**src/rtl/imem_fetch_ctrl_pkg.sv**
```systemverilog
// imem_fetch_ctrl_pkg: shared constants and FSM encoding for the instruction-fetch sequencer.
package imem_fetch_ctrl_pkg;
    localparam int WORD_BYTES = 4;
    localparam logic [31:0] DEFAULT_RESET_PC = 32'h0;
    typedef enum logic {ST_IDLE = 1'b0, ST_RUN = 1'b1} state_e;
endpackage

```
**src/rtl/imem_fetch_ctrl_fifo.sv**
```systemverilog
// fetch_fifo: synchronous prefetch FIFO with push/pop/flush; flush beats push and pop.
module fetch_fifo #(
    parameter int W = 64,
    parameter int DEPTH = 4,
    localparam int AW = $clog2(DEPTH)
) (
    input  logic          clk,
    input  logic          reset,
    input  logic          push,
    input  logic          pop,
    input  logic          flush,
    input  logic [W-1:0]  din,
    output logic [W-1:0]  dout,
    output logic [AW:0]   count
);
    logic [W-1:0]  mem_q [DEPTH];
    logic [AW-1:0] wr_q, rd_q;
    logic [AW:0]   count_q;
    always_ff @(posedge clk) begin
        if (reset || flush) begin
            wr_q    <= '0;
            rd_q    <= '0;
            count_q <= '0;
        end else begin
            wr_q    <= push ? wr_q + 1'b1 : wr_q;
            rd_q    <= pop ? rd_q + 1'b1 : rd_q;
            count_q <= count_q + (AW+1)'(push) - (AW+1)'(pop);
        end
    end
    always_ff @(posedge clk) begin
        if (push && !flush) mem_q[wr_q] <= din;
    end
    assign dout  = mem_q[rd_q];
    assign count = count_q;
endmodule

```
**src/rtl/imem_fetch_ctrl.sv**
```systemverilog
// imem_fetch_ctrl: fetch PC sequencer feeding imemory reads into a prefetch FIFO for decode.
module imem_fetch_ctrl
    import imem_fetch_ctrl_pkg::*;
#(
    parameter int WIDTH = 32,
    parameter int DEPTH = 4,
    parameter logic [WIDTH-1:0] RESET_PC = WIDTH'(DEFAULT_RESET_PC),
    localparam int CW = $clog2(DEPTH) + 1
) (
    input  logic             clk,
    input  logic             reset,
    input  logic             start,
    input  logic             stop,
    input  logic             redirect_valid,
    input  logic [WIDTH-1:0] redirect_pc,
    output logic [WIDTH-1:0] imem_adr,
    input  logic [WIDTH-1:0] imem_data,
    output logic             inst_valid,
    input  logic             inst_ready,
    output logic [WIDTH-1:0] inst_data,
    output logic [WIDTH-1:0] inst_pc,
    output logic             busy,
    output logic [CW-1:0]    fifo_count
);
    state_e           state_q, state_d;
    logic [WIDTH-1:0] pc_q, pc_d, head_pc, head_data;
    logic             push, pop;
    assign inst_valid = fifo_count != '0;
    assign pop        = inst_valid && inst_ready;
    assign push       = (state_q == ST_RUN) && !redirect_valid && (fifo_count < CW'(DEPTH) || pop);
    assign busy       = state_q == ST_RUN;
    assign imem_adr   = pc_q;
    assign inst_data  = inst_valid ? head_data : '0;
    assign inst_pc    = inst_valid ? head_pc : '0;
    fetch_fifo #(.W(2*WIDTH), .DEPTH(DEPTH)) u_fifo (
        .clk   (clk),
        .reset (reset),
        .push  (push),
        .pop   (pop),
        .flush (redirect_valid),
        .din   ({pc_q, imem_data}),
        .dout  ({head_pc, head_data}),
        .count (fifo_count)
    );
    // stop outranks start; redirect target is forced word-aligned
    always_comb begin
        state_d = stop ? ST_IDLE : start ? ST_RUN : state_q;
        pc_d    = redirect_valid ? (redirect_pc & ~WIDTH'(3)) : push ? pc_q + WIDTH'(WORD_BYTES) : pc_q;
    end
    always_ff @(posedge clk) begin
        if (reset) begin
            state_q <= ST_IDLE;
            pc_q    <= RESET_PC;
        end else begin
            state_q <= state_d;
            pc_q    <= pc_d;
        end
    end
endmodule

```
**config.mk**
```make
export PLATFORM = ihp-sg13g2
export DESIGN_NAME = imem_fetch_ctrl
export DESIGN_NICKNAME = d
export VERILOG_FILES = /design/src/rtl/imem_fetch_ctrl_pkg.sv /design/src/rtl/imem_fetch_ctrl_fifo.sv /design/src/rtl/imem_fetch_ctrl.sv
export SDC_FILE = /design/constraint.sdc
export NUM_CORES = 1
export LEC_CHECK = 0
export ABC_AREA = 1
export BUFFER_PORTS_ARGS = -buffer_cell sg13g2_buf_2
export CAP_MARGIN = 20
export CORE_MARGIN = 20
export CORE_UTILIZATION = 23
export CTS_CLUSTER_SIZE = 6
export DETAILED_ROUTE_END_ITERATION = 10
export PLACE_DENSITY = 0.42
export SKIP_CTS_REPAIR_TIMING = 1
export SLEW_MARGIN = 20
export SYNTH_ARGS = -nofsm -noshare
export SYNTH_HDL_FRONTEND = slang
export SYNTH_SLANG_ARGS = --single-unit
export TNS_END_PERCENT = 10
```
**constraint.sdc**
```tcl
create_clock -name clk -period 5.55 [get_ports clk]
set_input_delay 0.2775 -clock clk [delete_from_list [all_inputs] [get_ports clk]]
set_output_delay 0.2775 -clock clk [all_outputs]
set_load 0.02 [all_outputs]
```
**ihp-sg13g2_excerpts/config.mk**
```make
# Some lines of ihp-sg13g2/config.mk
# A value set with ?= is a default, which the design's own settings replace.
export DONT_USE_CELLS += \
sg13g2_lgcp_1 \
sg13g2_sighold \
sg13g2_slgcp_1 \
sg13g2_dfrbp_2
export CORE_MARGIN ?= 17.5
export PLACE_DENSITY ?= 0.65
export MIN_ROUTING_LAYER    ?= Metal2
export MAX_ROUTING_LAYER    ?= Metal5
```
**ihp-sg13g2_excerpts/tech.lef**
```lef
# Some lines of ihp-sg13g2/lef/sg13g2_tech.lef
LAYER Metal1
  TYPE ROUTING ;
  DIRECTION HORIZONTAL ;
  PITCH 0.42 ;
  WIDTH 0.16 ;
END Metal1
LAYER Metal2
  TYPE ROUTING ;
  DIRECTION VERTICAL ;
  PITCH 0.48 ;
  WIDTH 0.20 ;
END Metal2
LAYER Metal3
  TYPE ROUTING ;
  DIRECTION HORIZONTAL ;
  PITCH 0.42 ;
  WIDTH 0.20 ;
END Metal3
LAYER Metal4
  TYPE ROUTING ;
  DIRECTION VERTICAL ;
  PITCH 0.48 ;
  WIDTH 0.20 ;
END Metal4
LAYER Metal5
  TYPE ROUTING ;
  DIRECTION HORIZONTAL ;
  PITCH 0.42 ;
  WIDTH 0.20 ;
END Metal5
# Some lines of ihp-sg13g2/lef/sg13g2_stdcell.lef
SITE CoreSite
  CLASS CORE ;
  SIZE 0.48 BY 3.78 ;
END CoreSite
```
**ihp-sg13g2_excerpts/setRC.tcl**
```tcl
# Some lines of ihp-sg13g2/setRC.tcl
# kohm/um and pF/um, for estimates until the routed wires are extracted.
set_layer_rc -layer Metal2 -resistance 2.53519E-03 -capacitance 1.69121E-04
set_layer_rc -layer Metal3 -resistance 1.54329E-03 -capacitance 1.82832E-04
set_layer_rc -layer Metal4 -resistance 6.31424E-04 -capacitance 1.66454E-04
set_layer_rc -layer Metal5 -resistance 6.84051E-04 -capacitance 8.57431E-05
set_wire_rc -signal -resistance 2.07259E-03 -capacitance 1.73072E-04
set_wire_rc -clock -resistance 2.48603E-03 -capacitance 1.44812E-04
```
**ihp-sg13g2_excerpts/cells.lib**
```liberty
/* An excerpt, not the whole library; the values are those that the flow read. It holds, for a
   selection of cell families, the type with the most total area after synthesis. It also covers
   part of the worst setup path after synthesis. Some of that path's arcs have their delay table, in
   full. Further tables are examples, with their first few index points only. Everything else is
   left out. */
/* ihp-sg13g2/lib/sg13g2_stdcell_typ_1p20V_25C.lib */
library (sg13g2_stdcell_typ_1p20V_25C) {
  delay_model : table_lookup;
  capacitive_load_unit (1,pf);
  leakage_power_unit : "1pW";
  time_unit : "1ns";
  voltage_unit : "1V";
  nom_temperature : 25;
  nom_voltage : 1.2;
  operating_conditions (sg13g2_stdcell_typ_1p20V_25C) {
    process : 1;
    temperature : 25;
    voltage : 1.2;
  }
  lu_table_template (TIMING_DELAY_7x7ds1) {
    variable_1 : input_net_transition;
    variable_2 : total_output_net_capacitance;
  }
  power_lut_template (passive_POWER_7x1ds1) {
    variable_1 : input_transition_time;
  }
  cell (sg13g2_a21oi_1) {
    area : 9.072;
    cell_leakage_power : 114.477;
    pin (Y) {
      direction : "output";
      function : "!((A1*A2)+B1)";
      max_capacitance : 0.3;
    }
    pin (A1) {
      direction : "input";
      capacitance : 0.00301392;
    }
    pin (A2) {
      direction : "input";
      capacitance : 0.00304949;
    }
    pin (B1) {
      direction : "input";
      capacitance : 0.00287829;
    }
  }
  cell (sg13g2_dfrbpq_1) {
    area : 48.9888;
    cell_leakage_power : 510.516;
    pin (Q) {
      direction : "output";
      function : "IQ";
      max_capacitance : 0.3;
      timing () {
        related_pin : "CLK";
        timing_sense : non_unate;
        timing_type : rising_edge;
        cell_rise (TIMING_DELAY_7x7ds1) {
          index_1 ("0.0186, 0.0966, 0.174, 0.3294, 0.6408, 1.263, 2.5074");
          index_2 ("0.001, 0.0234, 0.039, 0.0648, 0.108, 0.18, 0.3");
          values ( \
            "0.156312, 0.221556, 0.264872, 0.336742, 0.456284, 0.655461, 0.98727", \
            "0.193883, 0.259702, 0.303134, 0.374646, 0.494267, 0.693571, 1.02603", \
            "0.219552, 0.28525, 0.328671, 0.400172, 0.519756, 0.718981, 1.05283", \
            "0.258003, 0.323679, 0.367198, 0.438686, 0.558207, 0.75734, 1.0894", \
            "0.313349, 0.378983, 0.422406, 0.494019, 0.613563, 0.812697, 1.14462", \
            "0.389671, 0.455303, 0.498808, 0.570266, 0.689911, 0.889149, 1.22102", \
            "0.492522, 0.55849, 0.601935, 0.673454, 0.793027, 0.992345, 1.32417" \
          );
        }
      }
    }
    pin (CLK) {
      direction : "input";
      capacitance : 0.00276968;
      internal_power () {
        rise_power (passive_POWER_7x1ds1) {
          index_1 ("0.0186, 0.0966");
          values ( \
            "0.0110468, 0.0106605" \
          );
        }
      }
    }
    pin (D) {
      direction : "input";
      capacitance : 0.00141962;
    }
    pin (RESET_B) {
      direction : "input";
      capacitance : 0.00508666;
    }
    ff (IQ,IQN) {
      clear : "RESET_B'";
      clocked_on : "CLK";
      next_state : "D";
    }
  }
  cell (sg13g2_inv_1) {
    area : 5.4432;
    pin (Y) {
      direction : "output";
      function : "!(A)";
      max_capacitance : 0.3;
      timing () {
        related_pin : "A";
        timing_sense : negative_unate;
        timing_type : combinational;
        cell_fall (TIMING_DELAY_7x7ds1) {
          index_1 ("0.0186, 0.0966, 0.174, 0.3294, 0.6408, 1.263, 2.5074");
          index_2 ("0.001, 0.0234, 0.039, 0.0648, 0.108, 0.18, 0.3");
          values ( \
            "0.0198838, 0.0721482, 0.106608, 0.163526, 0.258838, 0.417664, 0.68239", \
            "0.0396842, 0.11785, 0.155482, 0.21366, 0.309006, 0.467732, 0.732414", \
            "0.0504068, 0.151895, 0.196172, 0.259858, 0.357974, 0.517016, 0.781368", \
            "0.0639681, 0.20284, 0.259958, 0.33725, 0.447722, 0.613551, 0.87889", \
            "0.0825663, 0.278092, 0.355484, 0.457674, 0.59548, 0.788178, 1.07181", \
            "0.10692, 0.382434, 0.493138, 0.633677, 0.820791, 1.06594, 1.40599", \
            "0.138582, 0.518518, 0.678865, 0.883179, 1.1421, 1.4823, 1.92415" \
          );
        }
      }
    }
    pin (A) {
      direction : "input";
      capacitance : 0.00286745;
    }
  }
  cell (sg13g2_nand2_1) {
    area : 7.2576;
    cell_leakage_power : 81.2456;
    pin (Y) {
      direction : "output";
      function : "!(A*B)";
      max_capacitance : 0.3;
      timing () {
        related_pin : "A";
        timing_sense : negative_unate;
        timing_type : combinational;
        cell_rise (TIMING_DELAY_7x7ds1) {
          index_1 ("0.0186, 0.0966, 0.174, 0.3294, 0.6408, 1.263, 2.5074");
          index_2 ("0.001, 0.0234, 0.039, 0.0648, 0.108, 0.18, 0.3");
          values ( \
            "0.022718, 0.0868603, 0.130096, 0.20142, 0.320847, 0.520133, 0.85146", \
            "0.0437056, 0.129513, 0.174291, 0.246105, 0.365471, 0.565524, 0.89649", \
            "0.0541793, 0.163308, 0.213434, 0.287968, 0.407899, 0.606988, 0.938816", \
            "0.0673349, 0.215685, 0.278617, 0.36541, 0.493274, 0.695091, 1.0268", \
            "0.0822709, 0.29173, 0.37664, 0.49014, 0.644312, 0.865312, 1.20561", \
            "0.0964593, 0.388683, 0.511224, 0.665425, 0.871485, 1.1448, 1.53076", \
            "0.10454, 0.507495, 0.681373, 0.905076, 1.19194, 1.56387, 2.05647" \
          );
        }
      }
    }
    pin (A) {
      direction : "input";
      capacitance : 0.00288593;
    }
    pin (B) {
      direction : "input";
      capacitance : 0.00297812;
    }
  }
  cell (sg13g2_o21ai_1) {
    area : 9.072;
    cell_leakage_power : 126.64;
    pin (Y) {
      direction : "output";
      function : "!((A1+A2)*B1)";
      max_capacitance : 0.3;
    }
    pin (A1) {
      direction : "input";
      capacitance : 0.00337155;
    }
    pin (A2) {
      direction : "input";
      capacitance : 0.0033406;
    }
    pin (B1) {
      direction : "input";
      capacitance : 0.00320963;
    }
  }
}
```
== Use of the excerpt's cells after synthesis ==
Instances and area
  dfrbpq_1: number 288, area 14108.8 µm²
  o21ai_1: number 317, area 2875.8 µm²
  nand2_1: number 282, area 2046.6 µm²
  a21oi_1: number 159, area 1442.4 µm²
  inv_1: number 147, area 800.2 µm²
  types not in the excerpt (22): number 421, area 3709.5 µm²
  all cells: number 1614, area 24983.3 µm²

== Slew, load and delay along the worst setup path after synthesis ==
OpenSTA, ideal clock, no wires.
Launch
  kind: register to register
  launch clock arrival: 0.0000 ns
Arc by arc
  dfrbpq_1: timing arc CLK -> Q, edges rise -> rise, slew at the input 0.0000 ns, output load 0.0320 pF, arc delay 0.2364 ns, output arrival 0.2364 ns
  nand2_2: timing arc B -> Y, edges rise -> fall, slew at the input 0.1378 ns, output load 0.0140 pF, arc delay 0.0991 ns, output arrival 0.3355 ns
  nor3_2: timing arc C -> Y, edges fall -> rise, slew at the input 0.0698 ns, output load 0.0088 pF, arc delay 0.0975 ns, output arrival 0.4330 ns
  nand4_1: timing arc A -> Y, edges rise -> fall, slew at the input 0.0979 ns, output load 0.0111 pF, arc delay 0.1676 ns, output arrival 0.6006 ns
  nor3_2: timing arc C -> Y, edges fall -> rise, slew at the input 0.1639 ns, output load 0.0058 pF, arc delay 0.1059 ns, output arrival 0.7065 ns
  nand4_1: timing arc A -> Y, edges rise -> fall, slew at the input 0.0945 ns, output load 0.0140 pF, arc delay 0.1905 ns, output arrival 0.8970 ns
  nor3_2: timing arc C -> Y, edges fall -> rise, slew at the input 0.1928 ns, output load 0.0058 pF, arc delay 0.1108 ns, output arrival 1.0078 ns
  nand4_1: timing arc A -> Y, edges rise -> fall, slew at the input 0.0985 ns, output load 0.0140 pF, arc delay 0.1920 ns, output arrival 1.1998 ns
  nor3_2: timing arc C -> Y, edges fall -> rise, slew at the input 0.1928 ns, output load 0.0088 pF, arc delay 0.1259 ns, output arrival 1.3257 ns
  nand3_1: timing arc A -> Y, edges rise -> fall, slew at the input 0.1152 ns, output load 0.0140 pF, arc delay 0.1616 ns, output arrival 1.4874 ns
  nor3_2: timing arc C -> Y, edges fall -> rise, slew at the input 0.1472 ns, output load 0.0088 pF, arc delay 0.1168 ns, output arrival 1.6042 ns
  nand3_1: timing arc A -> Y, edges rise -> fall, slew at the input 0.1088 ns, output load 0.0036 pF, arc delay 0.0891 ns, output arrival 1.6933 ns
  buf_4: timing arc A -> X, edges fall -> fall, slew at the input 0.0692 ns, output load 0.0162 pF, arc delay 0.0974 ns, output arrival 1.7906 ns
  nor3_2: timing arc C -> Y, edges fall -> rise, slew at the input 0.0291 ns, output load 0.0115 pF, arc delay 0.0972 ns, output arrival 1.8878 ns
  inv_1: timing arc A -> Y, edges rise -> fall, slew at the input 0.1124 ns, output load 0.0058 pF, arc delay 0.0594 ns, output arrival 1.9473 ns
  nand2_1: timing arc A -> Y, edges fall -> rise, slew at the input 0.0412 ns, output load 0.0029 pF, arc delay 0.0348 ns, output arrival 1.9821 ns
  nand3_1: timing arc A -> Y, edges rise -> fall, slew at the input 0.0325 ns, output load 0.0059 pF, arc delay 0.0786 ns, output arrival 2.0606 ns
  a21oi_2: timing arc A1 -> Y, edges fall -> rise, slew at the input 0.0756 ns, output load 0.0014 pF, arc delay 0.0619 ns, output arrival 2.1226 ns
At the end point
  arrival time: 2.1226 ns
  required time: 5.4256 ns
  path slack: 3.3030 ns

==> impl.org <==
** Status
- Run status :: completed

** Synth
- By area the synthesized netlist is led by sg13g2_dfrbpq_1 56%, sg13g2_o21ai_1 12%, sg13g2_nand2_1 8.2%.
- Fraction of synthesized cell area taken by the top area cell type :: 56.5%
- In the synthesized netlist, the number of instances is about 1.6k.
- The largest total area in the synthesized netlist belongs to sg13g2_dfrbpq_1.
- Portion of the post-synthesis area used by sequential elements :: between 50% and 60%
- For this run, the number of Yosys warnings is 1.
- Each instance of the synthesized netlist takes up on average ~15 µm².
- The number of different library cells used by synthesis comes to 27.
- After synthesis the netlist holds a flip-flop and latch count of 288.
- Total standard cell area after synthesis :: between 20000 and 25000 µm²

** Final layout
- Number of nets at the end of the flow :: 2237
- The finished layout holds around 2.2k standard cells, fillers aside.
- Layout Utilization :: between 20 and 30%
- Fraction of layout cells with a size suffix above 1 :: 10.8%
- Counting the fill cells in the layout gives 7336.
- Commonest cells after routing, fill and taps aside :: 317 x sg13g2_o21ai_1, 288 x sg13g2_dfrbpq_1, 288 x sg13g2_tiehi
- Leading cell type in the layout, fill and taps excluded :: sg13g2_o21ai_1
- Number of inserted diodes :: 0
- P&R area growth vs syn :: 25.8%

** Route
- Summing over every cut layer, the via total after detailed routing is 11.6k.
- The first detailed-routing pass ran for 4 iterations.
- After detailed routing, the number of vias per cell comes to between 5 and 6.
- Dividing the detail-routed wire length by the instance count gives around 26 µm.
- Wire length on Metal3 :: approximately 28000 µm
- DRT iter0 DRCs :: between 300 and 400
- Total Metal4 wirelength after detailed routing :: between 200 and 250 µm
- After detailed routing, the total wire length is ~56000 µm.
- Post-route Metal2 wirelength :: 27600 µm
- Antenna viol nets, final :: 0
- For this run, design rule violations remaining after detail routing come to 0.

** STA
- Setup repair after global routing left no endpoint under its margin.
- Pins over their slew limit :: 0
- Final setup violating endpoints :: 0
- Maximum clock frequency :: ~320 MHz
- Setup total negative slack on the finished layout was measured at 0 ns.
- Shortest period the worst path allows :: about 3.1 ns
- Clock skew on the completed layout was measured at between 0.004 and 0.005 ns.
- Final critical-path share of the clock period :: roughly 56%
- PnR worst setup slack :: between 2 and 2.5 ns
- Pins over their fanout limit :: 0
- Slew headroom :: about 85%
- Final Hold Vio Count :: 0
- Worst-margin pin slew :: 0.389 ns

** Critical path
- Max stage delay cell, worst path :: sg13g2_nand4_1
- Largest stage delay on the critical path :: 0.31 ns
- Among cell families on the critical path, the largest total delay comes from simple AND/OR/NAND/NOR gates.
- Req. time, crit path :: roughly 5.7 ns
- The worst setup path is of the flip-flop to flip-flop kind.
- Cells along the critical path :: inv_2 -> nor3_2 -> nand4_1 -> nor3_2 -> nand4_1 -> nor3_2 -> nand4_1 -> nor3_2 -> nand3_1 -> nor3_2 -> nand3_1 -> nor3_2 -> inv_1 -> nand2_1 -> nand3_1 -> a21oi_2
- R2R cell count :: 16
- The critical path runs through a total of 16 cells.
- Start point of the critical path :: imem_adr[5]
- Along the worst path, the maximum fanout reaches 5.
- Worst setup SP type :: flip-flop
- Together, buffers and inverters on the worst path number 2.
- Cell seen most often among critical-path stages :: sg13g2_nor3_2
- Endpoint class of the critical path :: flip-flop
- Crit Reg-Reg Startpoint :: imem_adr[5]
- At the worst endpoint, the arrival time is between 3 and 4 ns.

** Die
- Area of the core region :: ~110000 µm²
- The die covers roughly 140000 µm².
- Ports :: between 150 and 200
- Well Taps :: 0
- The die is 370 µm tall.
- Die X :: 370 µm
- Std-Cell Rows :: 86
- The initial utilization of the core area, before any placement, comes to between 20% and 30%.

** Worst hold path
- The tightest min-delay check is of the input port to flip-flop type.
- Hold path startpoint :: stop
- Number of cells on the worst hold path :: 2

** Place
- In this run, placement finished with an instance count of about 2.1k.
- Dpl ws :: around 2.4 ns
- Routability-driven placement congestion ratio :: just over 0.5
- Detailed placement finished with a half-perimeter wire length of 43400 µm.
- Port-buffer cells :: between 150 and 200

** Clock network
- Clock tree synthesis inserted a total of 57 buffers.
- Post-CTS clock slew at the launch and capture registers of the worst setup and hold paths :: around 0.02 ns
- H-tree depth :: 3
- For the worst-skew pair, the clock arrives at the later sink with an insertion delay of between 0.2 and 0.3 ns.
- Maximum count of clock buffers along a single path :: 3
- Clock tree synthesis selected as its root buffer the cell sg13g2_buf_16.
- Num Clock Sinks :: about 290
- TritonCTS built the clock tree.

** Global route
- Entering global routing, the biggest net connects 9 pins.
- Antenna violations before repair :: 0
- The via count of the first global-routing pass is roughly 13k.
- First-pass GRT wire length :: between 80000 and 90000 µm
- Across every metal layer, demand over resource in global routing totals 5.30%.
- The total overflow left after global routing is 0.

** Pwr
- Across the VDD grid, the largest voltage drop is between 3000 and 4000 µV.
- Cell Pwr Density :: around 170 nW/µm²
- The analysis attributes to cell leakage a power of 4.84 µW.

** Flow run
- The tool flagged a number of max-cap violations equal to 0.
[sequential cells by signal, summed over array words and instances, names as in the netlist, named ones only]
register	count
u_fifo.count	3
u_fifo.mem_q	248
u_fifo.wr_q	2
u_fifo.rd_q	2
imem_adr	30
busy	1
[cell families (layout without fill, tap and decap cells)]
kind of cell | Yosys count | in the layout | synth area share (%)
other | 2 | 292 | 0.0581
buffers and inverters | 272 | 533 | 6.88
AOI/OAI and AO/OA | 505 | 505 | 18.6
xor gates and xnor gates | 4 | 4 | 0.232
and+or+nand+nor | 543 | 543 | 17.8
DFF | 288 | 288 | 56.5
[worst paths after layout]
kind	to	slack, ns
worst min-delay path	busy	0.11
worst max register to register	imem_adr[30]	2.43
worst max-delay path	imem_adr[30]	2.43
worst min register to register	u_fifo.mem_q[0][1]	0.28
[metal layers]
| layer | part of all wire, % | vias up | global-route usage (%) |
|---|---|---|---|
| Metal1 | - | 6376 | - |
| Metal2 | 50 | 5148 | 11.5 |
| Metal3 | 50 | 35 | 9.86 |
| Metal4 | 0.36 | 0 | 0 |
| Metal5 | 0 | - | 0 |
[synth_stat cells]
cell and count:
sg13g2_o21ai_1 317, sg13g2_dfrbpq_1 288, sg13g2_nand2_1 282, sg13g2_a21oi_1 159
sg13g2_inv_1 147, sg13g2_nand2b_1 126, sg13g2_buf_1 118, sg13g2_nand3_1 88
sg13g2_a22oi_1 25, sg13g2_nor2_1 23, sg13g2_nor3_1 8, sg13g2_nor3_2 6
sg13g2_inv_2 4, sg13g2_a221oi_1 3, sg13g2_nand4_1 3, sg13g2_xnor2_1 3
sg13g2_buf_2 2, sg13g2_nand2_2 2, sg13g2_nand3b_1 2, sg13g2_a21oi_2 1
sg13g2_and2_1 1, sg13g2_and3_1 1, sg13g2_buf_4 1, sg13g2_nor2b_1 1
sg13g2_tiehi 1, sg13g2_tielo 1, sg13g2_xor2_1 1
[final cells by class]
| type | instances | area, µm² | share of cell area [%] |
|---|---|---|---|
| Tie cell | 292 | 2120 | 6.74 |
| Multi-Input combinational cell | 1052 | 9140 | 29.1 |
| Sequential cell | 288 | 14100 | 44.9 |
| Clock buffer | 57 | 2590 | 8.22 |
| Inverter | 151 | 829 | 2.64 |
| Timing Repair Buffer | 325 | 2660 | 8.45 |
[where the power goes]
group	switching [µW]	internal, µW	total [µW]
Sequential	33.7	2950	2980
Combinational	143	95.6	239
Clock	706	1490	2200
[worst reg2reg max path: stages (launching register included)]
cell and delay [ns]:
sg13g2_dfrbpq_1 0.22, sg13g2_inv_2 0.10, sg13g2_nor3_2 0.23, sg13g2_nand4_1 0.24, sg13g2_nor3_2 0.13, sg13g2_nand4_1 0.31
sg13g2_nor3_2 0.17, sg13g2_nand4_1 0.28, sg13g2_nor3_2 0.16, sg13g2_nand3_1 0.25, sg13g2_nor3_2 0.18, sg13g2_nand3_1 0.27
sg13g2_nor3_2 0.17, sg13g2_inv_1 0.08, sg13g2_nand2_1 0.04, sg13g2_nand3_1 0.09, sg13g2_a21oi_2 0.07
[metrics by stage]
stage / instance area (µm²) / power (µW) / hold slack (ns)
final: 31400 / 5420 / 0.110
after global placement: 28900 / 3240 / 0.276
after global routing: 31400 / 5600 / 0.0516
after detailed placement: 28900 / 3240 / 0.279
after floorplan: 27100 / 3160 / 0.266
after CTS: 31400 / 5470 / 0.0490
Power figures use the tool's default switching activity.
